--- config.mk ---
export PLATFORM = asap7
export DESIGN_NAME = lru_ctrl_lv1
export DESIGN_NICKNAME = d
export VERILOG_FILES = /design/src/rtl/lru_ctrl_lv1.sv
export SDC_FILE = /design/constraint.sdc
export NUM_CORES = 1
export LEC_CHECK = 0
export BUFFER_PORTS_ARGS = -buffer_cell BUFx2_ASAP7_75t_R
export CAP_MARGIN = 40
export CORE_UTILIZATION = 60
export CORNER = BC
export CTS_CLUSTER_SIZE = 12
export DETAILED_ROUTE_END_ITERATION = 8
export PLACE_DENSITY_LB_ADDON = 0.12
export SYNTH_ARGS = -nofsm -noshare
export SYNTH_HDL_FRONTEND = slang
export SYNTH_SLANG_ARGS = --single-unit
--- constraint.sdc ---
# times in ps, capacitances in fF
create_clock -name clk -period 940 [get_ports clk]
set_input_delay 235 -clock clk [delete_from_list [all_inputs] [get_ports clk]]
set_output_delay 235 -clock clk [all_outputs]
set_load 2 [all_outputs]
--- src/rtl/lru_ctrl_lv1.sv ---
// Tree pseudo-LRU controller for a 4-way L1 cache: owns the per-set PLRU array,
// clears it with an init sweep, arbitrates hit/fill updates and selects victims.
module lru_ctrl_lv1 #(
  parameter int ASSOC_WID   = 2,
  parameter int INDEX_MSB   = 11,
  parameter int INDEX_LSB   = 6,
  parameter int LRU_VAR_WID = 3,
  parameter int NUM_OF_SETS = 64
) (
  input  logic                           clk,
  input  logic                           rst,
  output logic                           init_busy,
  input  logic                           hit_upd_valid,
  input  logic [INDEX_MSB-INDEX_LSB:0]   hit_upd_index,
  input  logic [ASSOC_WID-1:0]           hit_upd_way,
  output logic                           hit_upd_ready,
  input  logic                           fill_upd_valid,
  input  logic [INDEX_MSB-INDEX_LSB:0]   fill_upd_index,
  input  logic [ASSOC_WID-1:0]           fill_upd_way,
  output logic                           fill_upd_ready,
  input  logic                           victim_req,
  input  logic [INDEX_MSB-INDEX_LSB:0]   victim_index,
  input  logic [3:0]                     valid_vec,
  output logic                           victim_ready,
  output logic                           victim_ack,
  output logic [ASSOC_WID-1:0]           victim_way
);

  localparam int IW = INDEX_MSB - INDEX_LSB + 1;

  typedef enum logic [0:0] {ST_INIT = 1'b0, ST_READY = 1'b1} state_t;

  state_t                   state_r, state_next_s;
  logic [IW-1:0]            cnt_r;
  logic                     init_busy_r;
  logic                     victim_ack_r;
  logic [ASSOC_WID-1:0]     victim_way_r;
  logic [LRU_VAR_WID-1:0]   plru_r [NUM_OF_SETS];

  logic                     fill_acc_s, hit_acc_s, vic_acc_s, upd_acc_s;
  logic [IW-1:0]            upd_idx_s;
  logic [ASSOC_WID-1:0]     upd_way_s;
  logic [LRU_VAR_WID-1:0]   upd_bits_s, vic_bits_s;
  logic [ASSOC_WID-1:0]     sel_way_s;

  // b2 root, b1 left pair, b0 right pair; accessed way is steered away from.
  function automatic logic [2:0] plru_update(input logic [2:0] s, input logic [1:0] w);
    logic [2:0] r;
    r = s;
    case (w)
      2'd0:    begin r[2] = 1'b1; r[1] = 1'b1; end
      2'd1:    begin r[2] = 1'b1; r[1] = 1'b0; end
      2'd2:    begin r[2] = 1'b0; r[0] = 1'b1; end
      2'd3:    begin r[2] = 1'b0; r[0] = 1'b0; end
      default: r = s;
    endcase
    return r;
  endfunction

  function automatic logic [1:0] plru_victim(input logic [2:0] s);
    logic [1:0] w;
    if (s[2] == 1'b0) w = s[1] ? 2'd1 : 2'd0;
    else              w = s[0] ? 2'd3 : 2'd2;
    return w;
  endfunction

  function automatic logic [1:0] first_invalid(input logic [3:0] v);
    logic [1:0] w;
    if      (v[0] == 1'b0) w = 2'd0;
    else if (v[1] == 1'b0) w = 2'd1;
    else if (v[2] == 1'b0) w = 2'd2;
    else                   w = 2'd3;
    return w;
  endfunction

  assign init_busy      = init_busy_r;
  assign fill_upd_ready = !init_busy_r;
  assign hit_upd_ready  = !init_busy_r && !fill_upd_valid;
  assign victim_ready   = !init_busy_r;
  assign victim_ack     = victim_ack_r;
  assign victim_way     = victim_way_r;

  // Next-state logic of the init/ready sequencer.
  always_comb begin
    state_next_s = state_r;
    case (state_r)
      ST_INIT: begin
        if (cnt_r == IW'(NUM_OF_SETS - 1)) state_next_s = ST_READY;
        else                               state_next_s = ST_INIT;
      end
      ST_READY: state_next_s = ST_READY;
      default:  state_next_s = ST_INIT;
    endcase
  end

  // Sequencer state, sweep counter and busy flag.
  always_ff @(posedge clk) begin
    if (rst) begin
      state_r     <= ST_INIT;
      cnt_r       <= '0;
      init_busy_r <= 1'b1;
    end else begin
      state_r     <= state_next_s;
      cnt_r       <= (state_r == ST_INIT) ? cnt_r + IW'(1) : cnt_r;
      init_busy_r <= (state_next_s == ST_INIT);
    end
  end

  // Update arbitration (fill over hit) and victim choice with same-index bypass.
  always_comb begin
    fill_acc_s = fill_upd_valid && !init_busy_r;
    hit_acc_s  = hit_upd_valid && !init_busy_r && !fill_upd_valid;
    vic_acc_s  = victim_req && !init_busy_r;
    upd_acc_s  = fill_acc_s || hit_acc_s;
    if (fill_acc_s) begin
      upd_idx_s = fill_upd_index;
      upd_way_s = fill_upd_way;
    end else begin
      upd_idx_s = hit_upd_index;
      upd_way_s = hit_upd_way;
    end
    upd_bits_s = plru_update(plru_r[upd_idx_s], upd_way_s);
    if (upd_acc_s && (upd_idx_s == victim_index)) vic_bits_s = upd_bits_s;
    else                                          vic_bits_s = plru_r[victim_index];
    if (valid_vec != 4'hF) sel_way_s = first_invalid(valid_vec);
    else                   sel_way_s = plru_victim(vic_bits_s);
  end

  // PLRU array: zeroed by the sweep, otherwise one accepted update per cycle.
  always_ff @(posedge clk) begin
    if (init_busy_r) plru_r[cnt_r] <= '0;
    else if (upd_acc_s && !rst) plru_r[upd_idx_s] <= upd_bits_s;
  end

  // Registered victim response.
  always_ff @(posedge clk) begin
    if (rst) begin
      victim_ack_r <= 1'b0;
      victim_way_r <= '0;
    end else begin
      victim_ack_r <= vic_acc_s;
      if (vic_acc_s) victim_way_r <= sel_way_s;
    end
  end

endmodule
Word-level counts from Yosys, hierarchy flattened
Memory sizes are Yosys's and may differ from the RTL's.
Cells that the tools add are included.
{"block": "word_totals", "wordCells": 53, "mem_bits_rw": 192, "out_inout_bits": 7, "register_bits": 11, "input_bits": 31, "n_memories": 1}
{"block": "op_classes", "reduce_logical": 15, "n_addsub": 1, "eq_ne": 6, "bitwise": 2, "mux": 23}
{"name": "plru_r", "words": 64, "width": 3, "read_ports": 2, "rd_clocked_by_memory_dff": 0, "write_ports": 1, "line": "38", "source": "logic [LRU_VAR_WID-1:0] plru_r [NUM_OF_SETS];"}
{"op": "$mux W6", "n": 2}
{"op": "$mux W1", "n": 10}
{"op": "$mux W2", "n": 5}
{"op": "$pmux W1 S2", "n": 4}
{"op": "$logic_and A1 B1 Y1", "n": 7}
{"op": "$add A6 B1 Y6 const B", "n": 1}
{"op": "$eq A6 B6 Y1", "n": 1}
{"op": "$eq A6 B6 Y1 const B", "n": 1}
{"op": "$mux W3", "n": 2}
{"op": "$eq A2 B2 Y1 const B", "n": 2}
{"op": "$ne A4 B4 Y1 const B", "n": 1}
{"op": "$reduce_or A2 Y1", "n": 2}
{"op": "$logic_not A1 Y1", "n": 3}
{"op": "$reduce_or A3 Y1", "n": 1}
{"op": "$eq A2 B1 Y1 const B", "n": 1}
{"op": "$logic_not A2 Y1", "n": 1}
{"op": "$not A1 Y1", "n": 2}
{"op": "$logic_or A1 B1 Y1", "n": 1}

Longest topological paths before layout
Gate-level depths: netlist of the first run.
{"block": "logic_depth", "word_depth": 10, "mapped_depth": 13, "depth_no_buf": 8}

Least setup slack after synthesis of the first run
No wires, ideal clock.
{"block": "synth_path", "path_type": "input to output", "from": "input port fill_upd_valid", "to": "output port hit_upd_ready", "arrival_ps": 272.3, "required_ps": 705.0, "path_stages": 3, "setup_slack_ps": 432.7, "n_path_buf": 1, "cell_sequence": "BUFx6f -> INVx1 -> AND2x2"}
{"block": "synth_via", "elab_chain_len": 2}
{"element": "from (decl)", "line": "17", "source": "input logic fill_upd_valid,"}
{"element": "$logic_not A1 Y1", "line": "78", "source": "assign hit_upd_ready = !init_busy_r && !fill_upd_valid;"}
{"element": "$logic_and A1 B1 Y1", "line": "78"}
{"element": "to (decl)", "line": "16", "source": "output logic hit_upd_ready,"}
Every way passes these cells.

Worst setup path after layout of the first run
Same ends and word-level chain as after synthesis.

==> results.json, run 1 <==
{
  "highest_clock_rate_mhz": 1830,
  "min_to": "plru_r[52][1]",
  "first_pass_grt_wire_length_um": 6980,
  "ys_dominant_reg_cell": "DFFHQNx1",
  "drc_errors": 0,
  "worst_setup_path_type": "in -> out",
  "p_r_area_growth_vs_syn_pct": 3.02,
  "wl_per_cell_um": 2.93,
  "wl_m2_um": 1730,
  "floorplan.rows": 64,
  "gp_congestion": 0.612,
  "syn-cell-area_um2": 185,
  "synthesis.nets": 1551,
  "grtUsageTotal_pct": 14.4,
  "pwr-share-seq_pct": 46.7,
  "min_path_type": "reg -> reg",
  "vias_per_cell": 8.88,
  "crit_path_start_kind": "input port",
  "max-vdd-ir-drop_mv": 1.19,
  "post-route-period-util_pct": 58.1,
  "power.share.switching_pct": 25.2,
  "worst_path_maximum_fanout": 13,
  "final.min_clock_period_ps": 546,
  "r2r_path_start": "init_busy",
  "power_leakage_nw": 129,
  "detail-route-antenna-nets": 0,
  "core_region_area_um2": 302,
  "synthCells": 1520,
  "htree_depth": 1,
  "routed-via-count": 14300,
  "post_cts_resized": 0,
  "ys_warn_count": 1,
  "cap_violations": 0,
  "cts.path.max_buffers": 3,
  "endpoint_kind": "primary output",
  "post_synth_num_cell_types": 39,
  "die_area_um2": 382,
  "tightestPinTransition_ps": 184,
  "clock_input_transition_at_the_sequential_cells_of_the_worst_setup_and_hold_paths_ps": 13,
  "clock_latency_reported_for_the_late_side_of_the_worst_skew_pair_ps": 74,
  "initial_core_utilization_pct": 61.1,
  "clock_tree.root_cell": "BUFx4",
  "routed-wl-m3_um": 2260,
  "tritoncts.num_buffers": 25,
  "grt_max_degree": 61,
  "drt-total-wl_um": 4710,
  "syn_avg_cell_area_um2": 0.122,
  "number_of_hold_violations_in_the_final_report": 0,
  "finalNetCount": 1495,
  "timing.rr.end": "plru_r[0][1]",
  "placed_wire_length_estimate_um": 3220,
  "power_density_mw_per_mm2": 4000,
  "timing.max_slew.rel_slack_pct": 42.5,
  "die_h_um": 19.5,
  "port_buffers": 37,
  "hold_path_depth": 1,
  "run_status": "complete, no violations",
  "post_cts_setup_repair_buffer_count": 0,
  "drt_first_pass_iters": 4,
  "number_of_global_route_vias_before_repair": 12400,
  "clkPwrFrac_pct": 39.4,
  "cp_data_arrival_time_ps": 311,
  "pre_cts_setup_slack_ps": 336,
  "design.portCount": 38,
  "total_m4_wirelength_after_detailed_routing_um": 569,
  "detailedRoute.firstIterationViolations": 418,
  "switchingPower_mw": 0.192,
  "die_width_um": 19.5,
  "ff2ff_path_depth": 11,
  "drv_slew": 0,
  "postSynth.asyncResetShare_pct": 0,
  "internal-power_mw": 0.569,
  "cts_sinks": 203,
  "worst-r2r-setup-slack_ps": 484,
  "worst_slack_ps": 394,
  "global_route.overflow_total": 0,
  "comb_power_share_pct": 13.9,
  "proportion_of_layout_cells_with_a_drive_suffix_above_1_pct": 25.3,
  "antenna-diode-count": 0,
  "synth-seq-area-share_pct": 32.0,
  "cts_hold_buf": 0,
  "ys_seq_elements": 203,
  "finalSetupTns_ps": 0,
  "timing.final.setup_violations": 0,
  "hold_path.startpoint": "plru_r[52][1]",
  "timing.critical_path.required_ps": 705,
  "rsz_0062_raised_after_global_routing": "false",
  "finalClockSkew_ps": 6.96,
  "cts_tree": "built"
}
==> power by group through the flow <==
stage,sequential [mW],clock (mW),combinational [mW]
finish,0.356,0.300,0.106
global route,0.356,0.311,0.109
CTS,0.356,0.299,0.104
detailed placement,0.366,0,0.104
global placement,0.366,0,0.101
floorplan,0.364,0,0.0894
==> layer usage <==
layer  share of wire [%]  global-route usage (%)
M3                    48                    29.1
M7                     0                       0
M6                     0                       0
M4                    12                    2.87
M5                   3.3                    3.16
M2                    37                    34.9
==> registers in the layout, summed over array words and instances, names as in the netlist <==
register    cells
cnt_r           6
victim_ack      1
state_r         1
plru_r        192
victim_way      2
init_busy       1
==> metrics by stage <==
step | area (um^2) | utilization, % | std cells | hold slack, ps | total power, mW
finish | 190 | 63.0 | 1609 | 36.1 | 0.761
detailed placement | 183 | 60.6 | 1563 | 35.5 | 0.470
floorplan | 185 | - | 1520 | 34.3 | 0.453
global placement | 180 | 59.5 | 1551 | 35.9 | 0.467
CTS | 190 | 62.8 | 1607 | 35.8 | 0.759
global route | 190 | 63.0 | 1609 | 37.2 | 0.776
==> kinds of logic (layout without fill, tap and decap cells) <==
family          after synthesis  count (layout)  synth area share (%)
buf+inv                     293             254                  10.1
flops                       203             203                  32.0
xor+xnor                      5               5                 0.434
simple gates                572             572                  27.5
compound gates              447             447                  29.9
==> critical path, cell delays in order <==
cell	delay (ps)
BUFx2	28
INVx1	14
AND2x2	17
BUFx2	16
==> cells in the final DEF (no fill, tap or decap), types with 5 or more instances in the layout <==
| master | netlist | routed |
|---|---|---|
| BUFx12f | 6 | 6 |
| OR2x2 | 12 | 12 |
| AO22x1 | 66 | 66 |
| BUFx8 | 0 | 22 |
| XNOR2x2 | 5 | 5 |
| AOI22x1 | 67 | 67 |
| OAI21x1 | 12 | 12 |
| NAND2x1 | 226 | 226 |
| AND2x2 | 67 | 67 |
| OR3x1 | 36 | 36 |
| AO21x1 | 73 | 73 |
| AOI211x1 | 19 | 19 |
| NOR2x1 | 19 | 19 |
| BUFx3 | 19 | 8 |
| AND3x1 | 184 | 184 |
| AOI21x1 | 15 | 15 |
| OA211x2 | 121 | 121 |
| AND4x1 | 8 | 8 |
| BUFx2 | 114 | 43 |
| AO33x2 | 7 | 7 |
| OR4x1 | 11 | 11 |
| INVx1 | 150 | 150 |
| OA33x2 | 15 | 15 |
| OA21x2 | 35 | 35 |
| BUFx4f | 0 | 7 |
| BUFx12 | 0 | 5 |
| DFFHQNx1 | 203 | 203 |
==> how the worst max path moves through the flow <==
stage                     slack (ps)             to             start  depth (start not counted)
after global routing             390  plru_r[38][1]  hit_upd_index[0]                         12
after floorplan                  433  hit_upd_ready    fill_upd_valid                          3
after CTS                        395  hit_upd_ready    fill_upd_valid                          4
after detailed placement         336  plru_r[58][1]  hit_upd_index[0]                         12
after global placement           274  plru_r[56][1]  hit_upd_index[0]                         11
final                            394  hit_upd_ready    fill_upd_valid                          4
==> area by class of cell <==
| class | count | area, um^2 |
|---|---|---|
| clock buffer | 43 | 6.62 |
| clock inverter | 1 | 0.0729 |
| fill | 1628 | 112 |
| inverter | 151 | 6.63 |
| multi-input combinational | 1024 | 107 |
| sequential | 203 | 59.2 |
| tap | 128 | 3.73 |
| timing repair buffer | 59 | 7.14 |
==> Yosys cell counts (all sizes together), types with 4 or more instances <==
cell,count,area share [%]
OR4,11,0.61
AO22,66,4.7
XNOR2,5,0.43
AND5,4,0.25
AND3,184,8.7
NOR2,19,0.90
OR2,12,0.57
AND4,8,0.44
OA211,121,7.6
AND2,68,3.3
INV,151,3.6
AOI22,67,5.3
DFFHQN,203,32
AO21,73,3.5
BUF,142,6.5
AOI211,19,1.8
AO221,4,0.32
OA21,35,1.9
OR3,36,1.7
OAI21,12,0.76
OA33,15,1.2
AO33,7,0.55
NAND2,226,11
AOI21,15,0.95
Note: power is estimated with default switching activity, not from simulation.
==> run 2, diff against run 1 <==
Settings changed: CORE_UTILIZATION 60 to 57.
Clock period 940 ps to 450 ps, I/O delays scaled along.
==> results.json, run 2 (synthesis gave the netlist of run 1 again) <==
{
  "comb_power_share_pct": 14.2,
  "finalClockSkew_ps": 5.18,
  "detailedRoute.firstIterationViolations": 531,
  "top_register": "plru_r",
  "cell_with_the_largest_stage_delay_on_the_worst_path": "DFFHQNx1",
  "post-route-period-util_pct": 84.5,
  "power_density_mw_per_mm2": 8150,
  "die_width_um": 20.0,
  "p_r_area_growth_vs_syn_pct": 3.40,
  "power_leakage_nw": 129,
  "layout.filler_cells": 1768,
  "global_route.overflow_total": 0,
  "pre_cts_setup_slack_ps": 40.6,
  "drc_errors": 0,
  "routed-wl-m3_um": 2460,
  "wl_m2_um": 1780,
  "htree_depth": 1,
  "crit_chain": "AND2x4 > OA21x2 > BUFx3 > AOI211x1 > OA33x2 > AND5x1 > AO22x1 > AOI21x1 > BUFx24 > AOI22x1",
  "cap_violations": 0,
  "core_region_area_um2": 319,
  "cp_data_arrival_time_ps": 436,
  "clock_latency_reported_for_the_late_side_of_the_worst_skew_pair_ps": 73,
  "rsz_0062_raised_after_global_routing": "false",
  "grt_max_degree": 65,
  "die_h_um": 20.0,
  "number_of_hold_violations_in_the_final_report": 0,
  "pwr-share-seq_pct": 47.8,
  "min_path_type": "reg -> reg",
  "post_cts_setup_repair_buffer_count": 0,
  "run_status": "complete, no violations",
  "port_buffers": 37,
  "tightestPinTransition_ps": 239,
  "wl_per_cell_um": 2.99,
  "antenna-diode-count": 0,
  "placed_wire_length_estimate_um": 3300,
  "post_cts_resized": 0,
  "proportion_of_layout_cells_with_a_drive_suffix_above_1_pct": 26.7,
  "worst_path_maximum_fanout": 64,
  "clkPwrFrac_pct": 38.0,
  "max-vdd-ir-drop_mv": 2.11,
  "vias_per_cell": 8.79,
  "floorplan.rows": 66,
  "worst_setup_path_type": "reg -> reg",
  "drv_slew": 0,
  "clock_tree.root_cell": "BUFx4",
  "tritoncts.num_buffers": 25,
  "timing.max_slew.rel_slack_pct": 25.3,
  "power.share.switching_pct": 25.6,
  "number_of_global_route_vias_before_repair": 12300,
  "switchingPower_mw": 0.398,
  "clock_input_transition_at_the_sequential_cells_of_the_worst_setup_and_hold_paths_ps": 12,
  "largest_register_ff_count": 192,
  "endpoint_kind": "flip-flop",
  "die_area_um2": 400,
  "total_m4_wirelength_after_detailed_routing_um": 549,
  "timing.critical_path.required_ps": 506,
  "detail-route-antenna-nets": 0,
  "routed-via-count": 14400,
  "finalSetupTns_ps": 0,
  "highest_clock_rate_mhz": 2630,
  "slowest_delay_ps": 61,
  "crit_path_start_kind": "flip-flop",
  "first_pass_grt_wire_length_um": 7260,
  "design.portCount": 38,
  "initial_core_utilization_pct": 57.8,
  "final.min_clock_period_ps": 380,
  "most-common-layout-cells": "226 x NAND2x1, 203 x DFFHQNx1, 184 x AND3x1, 150 x INVx1, 121 x OA211x2",
  "gp_congestion": 0.616,
  "layout.cells.most_common": "NAND2x1",
  "cts_sinks": 203,
  "finalNetCount": 1526,
  "cts_hold_buf": 0,
  "cts_tree": "built",
  "worst_slack_ps": 69.9,
  "drt-total-wl_um": 4910,
  "grtUsageTotal_pct": 14.3,
  "timing.final.setup_violations": 0,
  "internal-power_mw": 1.16,
  "cts.path.max_buffers": 3,
  "drt_first_pass_iters": 4
}
-- run 2: final cells by class --
type,count,area [um^2],share of cell area (%)
multi-input combinational,1024,107,56.0
timing repair buffer,90,8.28,4.33
inverter,151,6.63,3.47
tap,132,3.85,2.01
sequential,203,59.2,31.0
clock buffer,41,6.14,3.21
-- run 2: per-layer routing --
metal  up-vias  share of wire, %  global-route usage, %
M7           -                 0                      0
M6           0                 0                      0
M5           0               2.5                   2.49
M4         100                11                   2.65
M3         990                50                   29.9
M2        8011                36                   34.1
M1        5319                 -                      -
-- run 2: final timing paths --
path,startpoint,to,slack (ps),depth (start not counted)
worst min register to register,plru_r[52][1],plru_r[52][1],36,1
worst min-delay path,plru_r[52][1],plru_r[52][1],36,1
worst max-delay path,init_busy,plru_r[23][1],70,10
worst max register to register,init_busy,plru_r[23][1],70,10
-- run 2: power by group through the flow --
stage	combinational, mW	sequential, mW	clock (mW)
6_report	0.221	0.744	0.591
5_1_grt	0.229	0.744	0.612
4_1_cts	0.219	0.744	0.591
3_5_place_dp	0.218	0.766	0
3_3_place_gp	0.217	0.766	0
2_1_floorplan	0.187	0.760	0
-- run 2: per-stage QoR --
stage	std cells	util [%]	power [mW]	hold slack, ps	cell area [um^2]
floorplan	1520	-	0.947	34.3	185
global placement	1600	57.9	0.982	36.2	185
detailed placement	1600	57.9	0.984	35.7	185
CTS	1641	59.8	1.55	36.2	191
global route	1641	59.8	1.58	36.9	191
finish	1641	59.8	1.56	36.3	191
-- run 2: worst max-delay path: cells and delay by family (launching register included) --
kind	cells	cell delay [ps]
DFF	1	61
and+or+nand+nor	2	67
buffers and inverters	2	55
AOI/OAI and AO/OA	6	128
==> run 3, diff against run 2 <==
Settings changed: ABC_AREA from default to 1.
Clock period 450 ps to 333 ps, I/O delays scaled along.
==> results.json, run 3 <==
{
  "run_status": "complete, no violations",
  "power.share.switching_pct": 28.2,
  "clock_latency_reported_for_the_late_side_of_the_worst_skew_pair_ps": 74,
  "most-common-layout-cells": "302 x AOI21x1, 203 x DFFHQNx1, 158 x OAI21x1, 152 x NOR2x1, 136 x AND2x2",
  "delay_heaviest_family_cp": "buffers and inverters",
  "core_region_area_um2": 332,
  "final.min_clock_period_ps": 314,
  "rsz_0062_raised_after_global_routing": "false",
  "clock_input_transition_at_the_sequential_cells_of_the_worst_setup_and_hold_paths_ps": 12,
  "post_cts_resized": 0,
  "antenna-diode-count": 0,
  "cp_data_arrival_time_ps": 376,
  "synthesis.nets": 1630,
  "grt_max_degree": 46,
  "cts_sinks": 203,
  "critPathBufInv": 4,
  "worst_path_maximum_fanout": 27,
  "clkPwrFrac_pct": 36.2,
  "tritoncts.num_buffers": 25,
  "post_cts_setup_repair_buffer_count": 0,
  "design.portCount": 38,
  "top_cell_type_s_share_of_synthesized_area_pct": 30.6,
  "vias_per_cell": 7.66,
  "cell_with_the_largest_stage_delay_on_the_worst_path": "DFFHQNx1",
  "yosys.area.top_type": "DFFHQNx1",
  "top_register": "plru_r",
  "drt-total-wl_um": 4650,
  "initial_core_utilization_pct": 58.2,
  "synth-seq-area-share_pct": 30.6,
  "port_buffers": 37,
  "number_of_global_route_vias_before_repair": 12900,
  "ys_seq_elements": 203,
  "drv_slew": 0,
  "yosysMostFrequentCell": "AOI21x1",
  "min_path_type": "in -> reg",
  "netlist_top_cells_count": "302 x AOI21x1, 203 x DFFHQNx1, 158 x OAI21x1",
  "p_r_area_growth_vs_syn_pct": 11.3,
  "cts_hold_buf": 0,
  "layout.cell_area.non_filler_um2": 215,
  "post_synth_num_cell_types": 29,
  "hold_path_depth": 2,
  "syn-cell-area_um2": 193,
  "die_width_um": 20.4,
  "crit_path_start_kind": "flip-flop",
  "cts_tree": "built",
  "layout.core_utilization_pct": 64.8,
  "power_leakage_nw": 143,
  "crit_chain": "BUFx3 > NAND3x1 > NAND2x2 > BUFx6f > BUFx6f > NOR2x1 > AOI211x1 > OAI21x1 > AOI21x1 > OAI21x1 > AOI21x1 > OAI21x1 > BUFx6f > AOI21x1",
  "cap_violations": 0,
  "comb_power_share_pct": 19.2,
  "finalNetCount": 1752,
  "synthCells": 1599,
  "clock_tree.root_cell": "BUFx4",
  "switchingPower_mw": 0.642,
  "die_area_um2": 417,
  "grtUsageTotal_pct": 13.6,
  "routed-via-count": 14300,
  "htree_depth": 1,
  "tightestPinTransition_ps": 102,
  "ys_dominant_reg_cell": "DFFHQNx1",
  "postSynth.asyncResetShare_pct": 0,
  "largest_register_ff_count": 192,
  "placed_cell_area_um2": 209,
  "layout.cells.most_common": "AOI21x1",
  "timing.max_slew.rel_slack_pct": 68.2,
  "pwr-share-seq_pct": 44.6,
  "internal-power_mw": 1.64,
  "endpoint_kind": "flip-flop",
  "floorplan.rows": 67,
  "placed_wire_length_estimate_um": 3360,
  "global_route.overflow_total": 0,
  "proportion_of_layout_cells_with_a_drive_suffix_above_1_pct": 29.1,
  "synth.area.top_cells": "DFFHQNx1 31%, AOI21x1 18%, OAI21x1 9.5%, NOR2x1 6.9%, AND2x2 6.2%",
  "cp.depth": 14,
  "number_of_hold_violations_in_the_final_report": 0,
  "highest_clock_rate_mhz": 3180,
  "timing.critical_path.required_ps": 395,
  "drt_first_pass_iters": 4,
  "wl_per_cell_um": 2.49,
  "ys_warn_count": 1,
  "max-vdd-ir-drop_mv": 3.08,
  "detailedRoute.firstIterationViolations": 258,
  "gp_congestion": 0.622,
  "slowest_delay_ps": 55,
  "timing.final.setup_violations": 0,
  "finalClockSkew_ps": 6.04,
  "ff2ff_path_depth": 14,
  "syn_avg_cell_area_um2": 0.121,
  "die_h_um": 20.4,
  "power_density_mw_per_mm2": 10600,
  "drc_errors": 0,
  "layout.filler_cells": 1823,
  "cts.path.max_buffers": 3,
  "post-route-period-util_pct": 94.3,
  "worst_setup_path_type": "reg -> reg",
  "first_pass_grt_wire_length_um": 7070,
  "detail-route-antenna-nets": 0,
  "whs_ps": 21.1
}
## run 3: changes by cell type after synthesis, moves of 36 or more
| cell | previous run | this run |
|---|---|---|
| AOI21x1 | 15 | 302 |
| AND3x1 | 184 | 30 |
| OAI21x1 | 12 | 158 |
| NOR2x1 | 19 | 152 |
| OA211x2 | 121 | 1 |
| NAND2x1 | 226 | 128 |
| AND2x2 | 67 | 136 |
| AOI22x1 | 67 | 0 |
| AO22x1 | 66 | 0 |
| AO21x1 | 73 | 131 |
| BUFx2 | 114 | 60 |
| INVx1 | 150 | 96 |
| INVx2 | 0 | 48 |
| OR3x1 | 36 | 0 |
## run 3: power groups by stage
stage | Clock, mW | Combinational (mW) | Sequential [mW]
6_report | 0.826 | 0.438 | 1.02
5_1_grt | 0.859 | 0.455 | 1.02
4_1_cts | 0.829 | 0.436 | 1.02
3_3_place_gp | 0 | 0.432 | 1.05
2_1_floorplan | 0 | 0.347 | 1.04
3_5_place_dp | 0 | 0.435 | 1.05
## run 3: area by class of cell
cell class	instances	area [um^2]	area share, %
Multi-Input combinational cell	1139	117	54.5
Sequential cell	203	59.2	27.5
Timing Repair Buffer	199	20.6	9.57
Inverter	153	7.71	3.58
Clock buffer	42	6.30	2.93
Tap cell	134	3.91	1.82
Clock inverter	2	0.146	0.0677
## run 3: metrics by stage
stage                     instances  setup TNS (ps)  power (mW)  worst slack [ps]
after floorplan                1599               0        1.39              2.12
after detailed placement       1828           -1876        1.48             -18.1
after CTS                      1872               0        2.28              27.0
after global placement         1828           -1560        1.48             -15.3
final                          1872               0        2.28              18.9
after global routing           1872               0        2.33              7.97
## run 3: final timing paths
kind	startpoint	end	slack, ps
setup reg to reg	init_busy	plru_r[16][0]	19
hold reg to reg	cnt_r[1]	cnt_r[1]	42
setup / recovery	init_busy	plru_r[16][0]	19
hold / removal	victim_req	victim_ack	21
## run 3: kinds of logic (layout without fill, tap and decap cells)
family	after synthesis	after routing	synth area share [%]
AND/OR/NAND/NOR	488	488	23.0
XOR/XNOR	2	2	0.166
flip-flops	203	203	30.6
AO/OA/AOI/OAI	649	649	37.5
buffers and inverters	257	396	8.66
## run 3: layer usage
metal / vias to the layer above / track usage (%) / routed length, um
M2: 7917 / 34.1 / 1820
M1: 5517 / - / -
M6: 0 / 0 / 0
M4: 78 / 3.09 / 557
M5: 2 / 1.64 / 79
M3: 831 / 27.1 / 2200
M7: - / 0 / 0
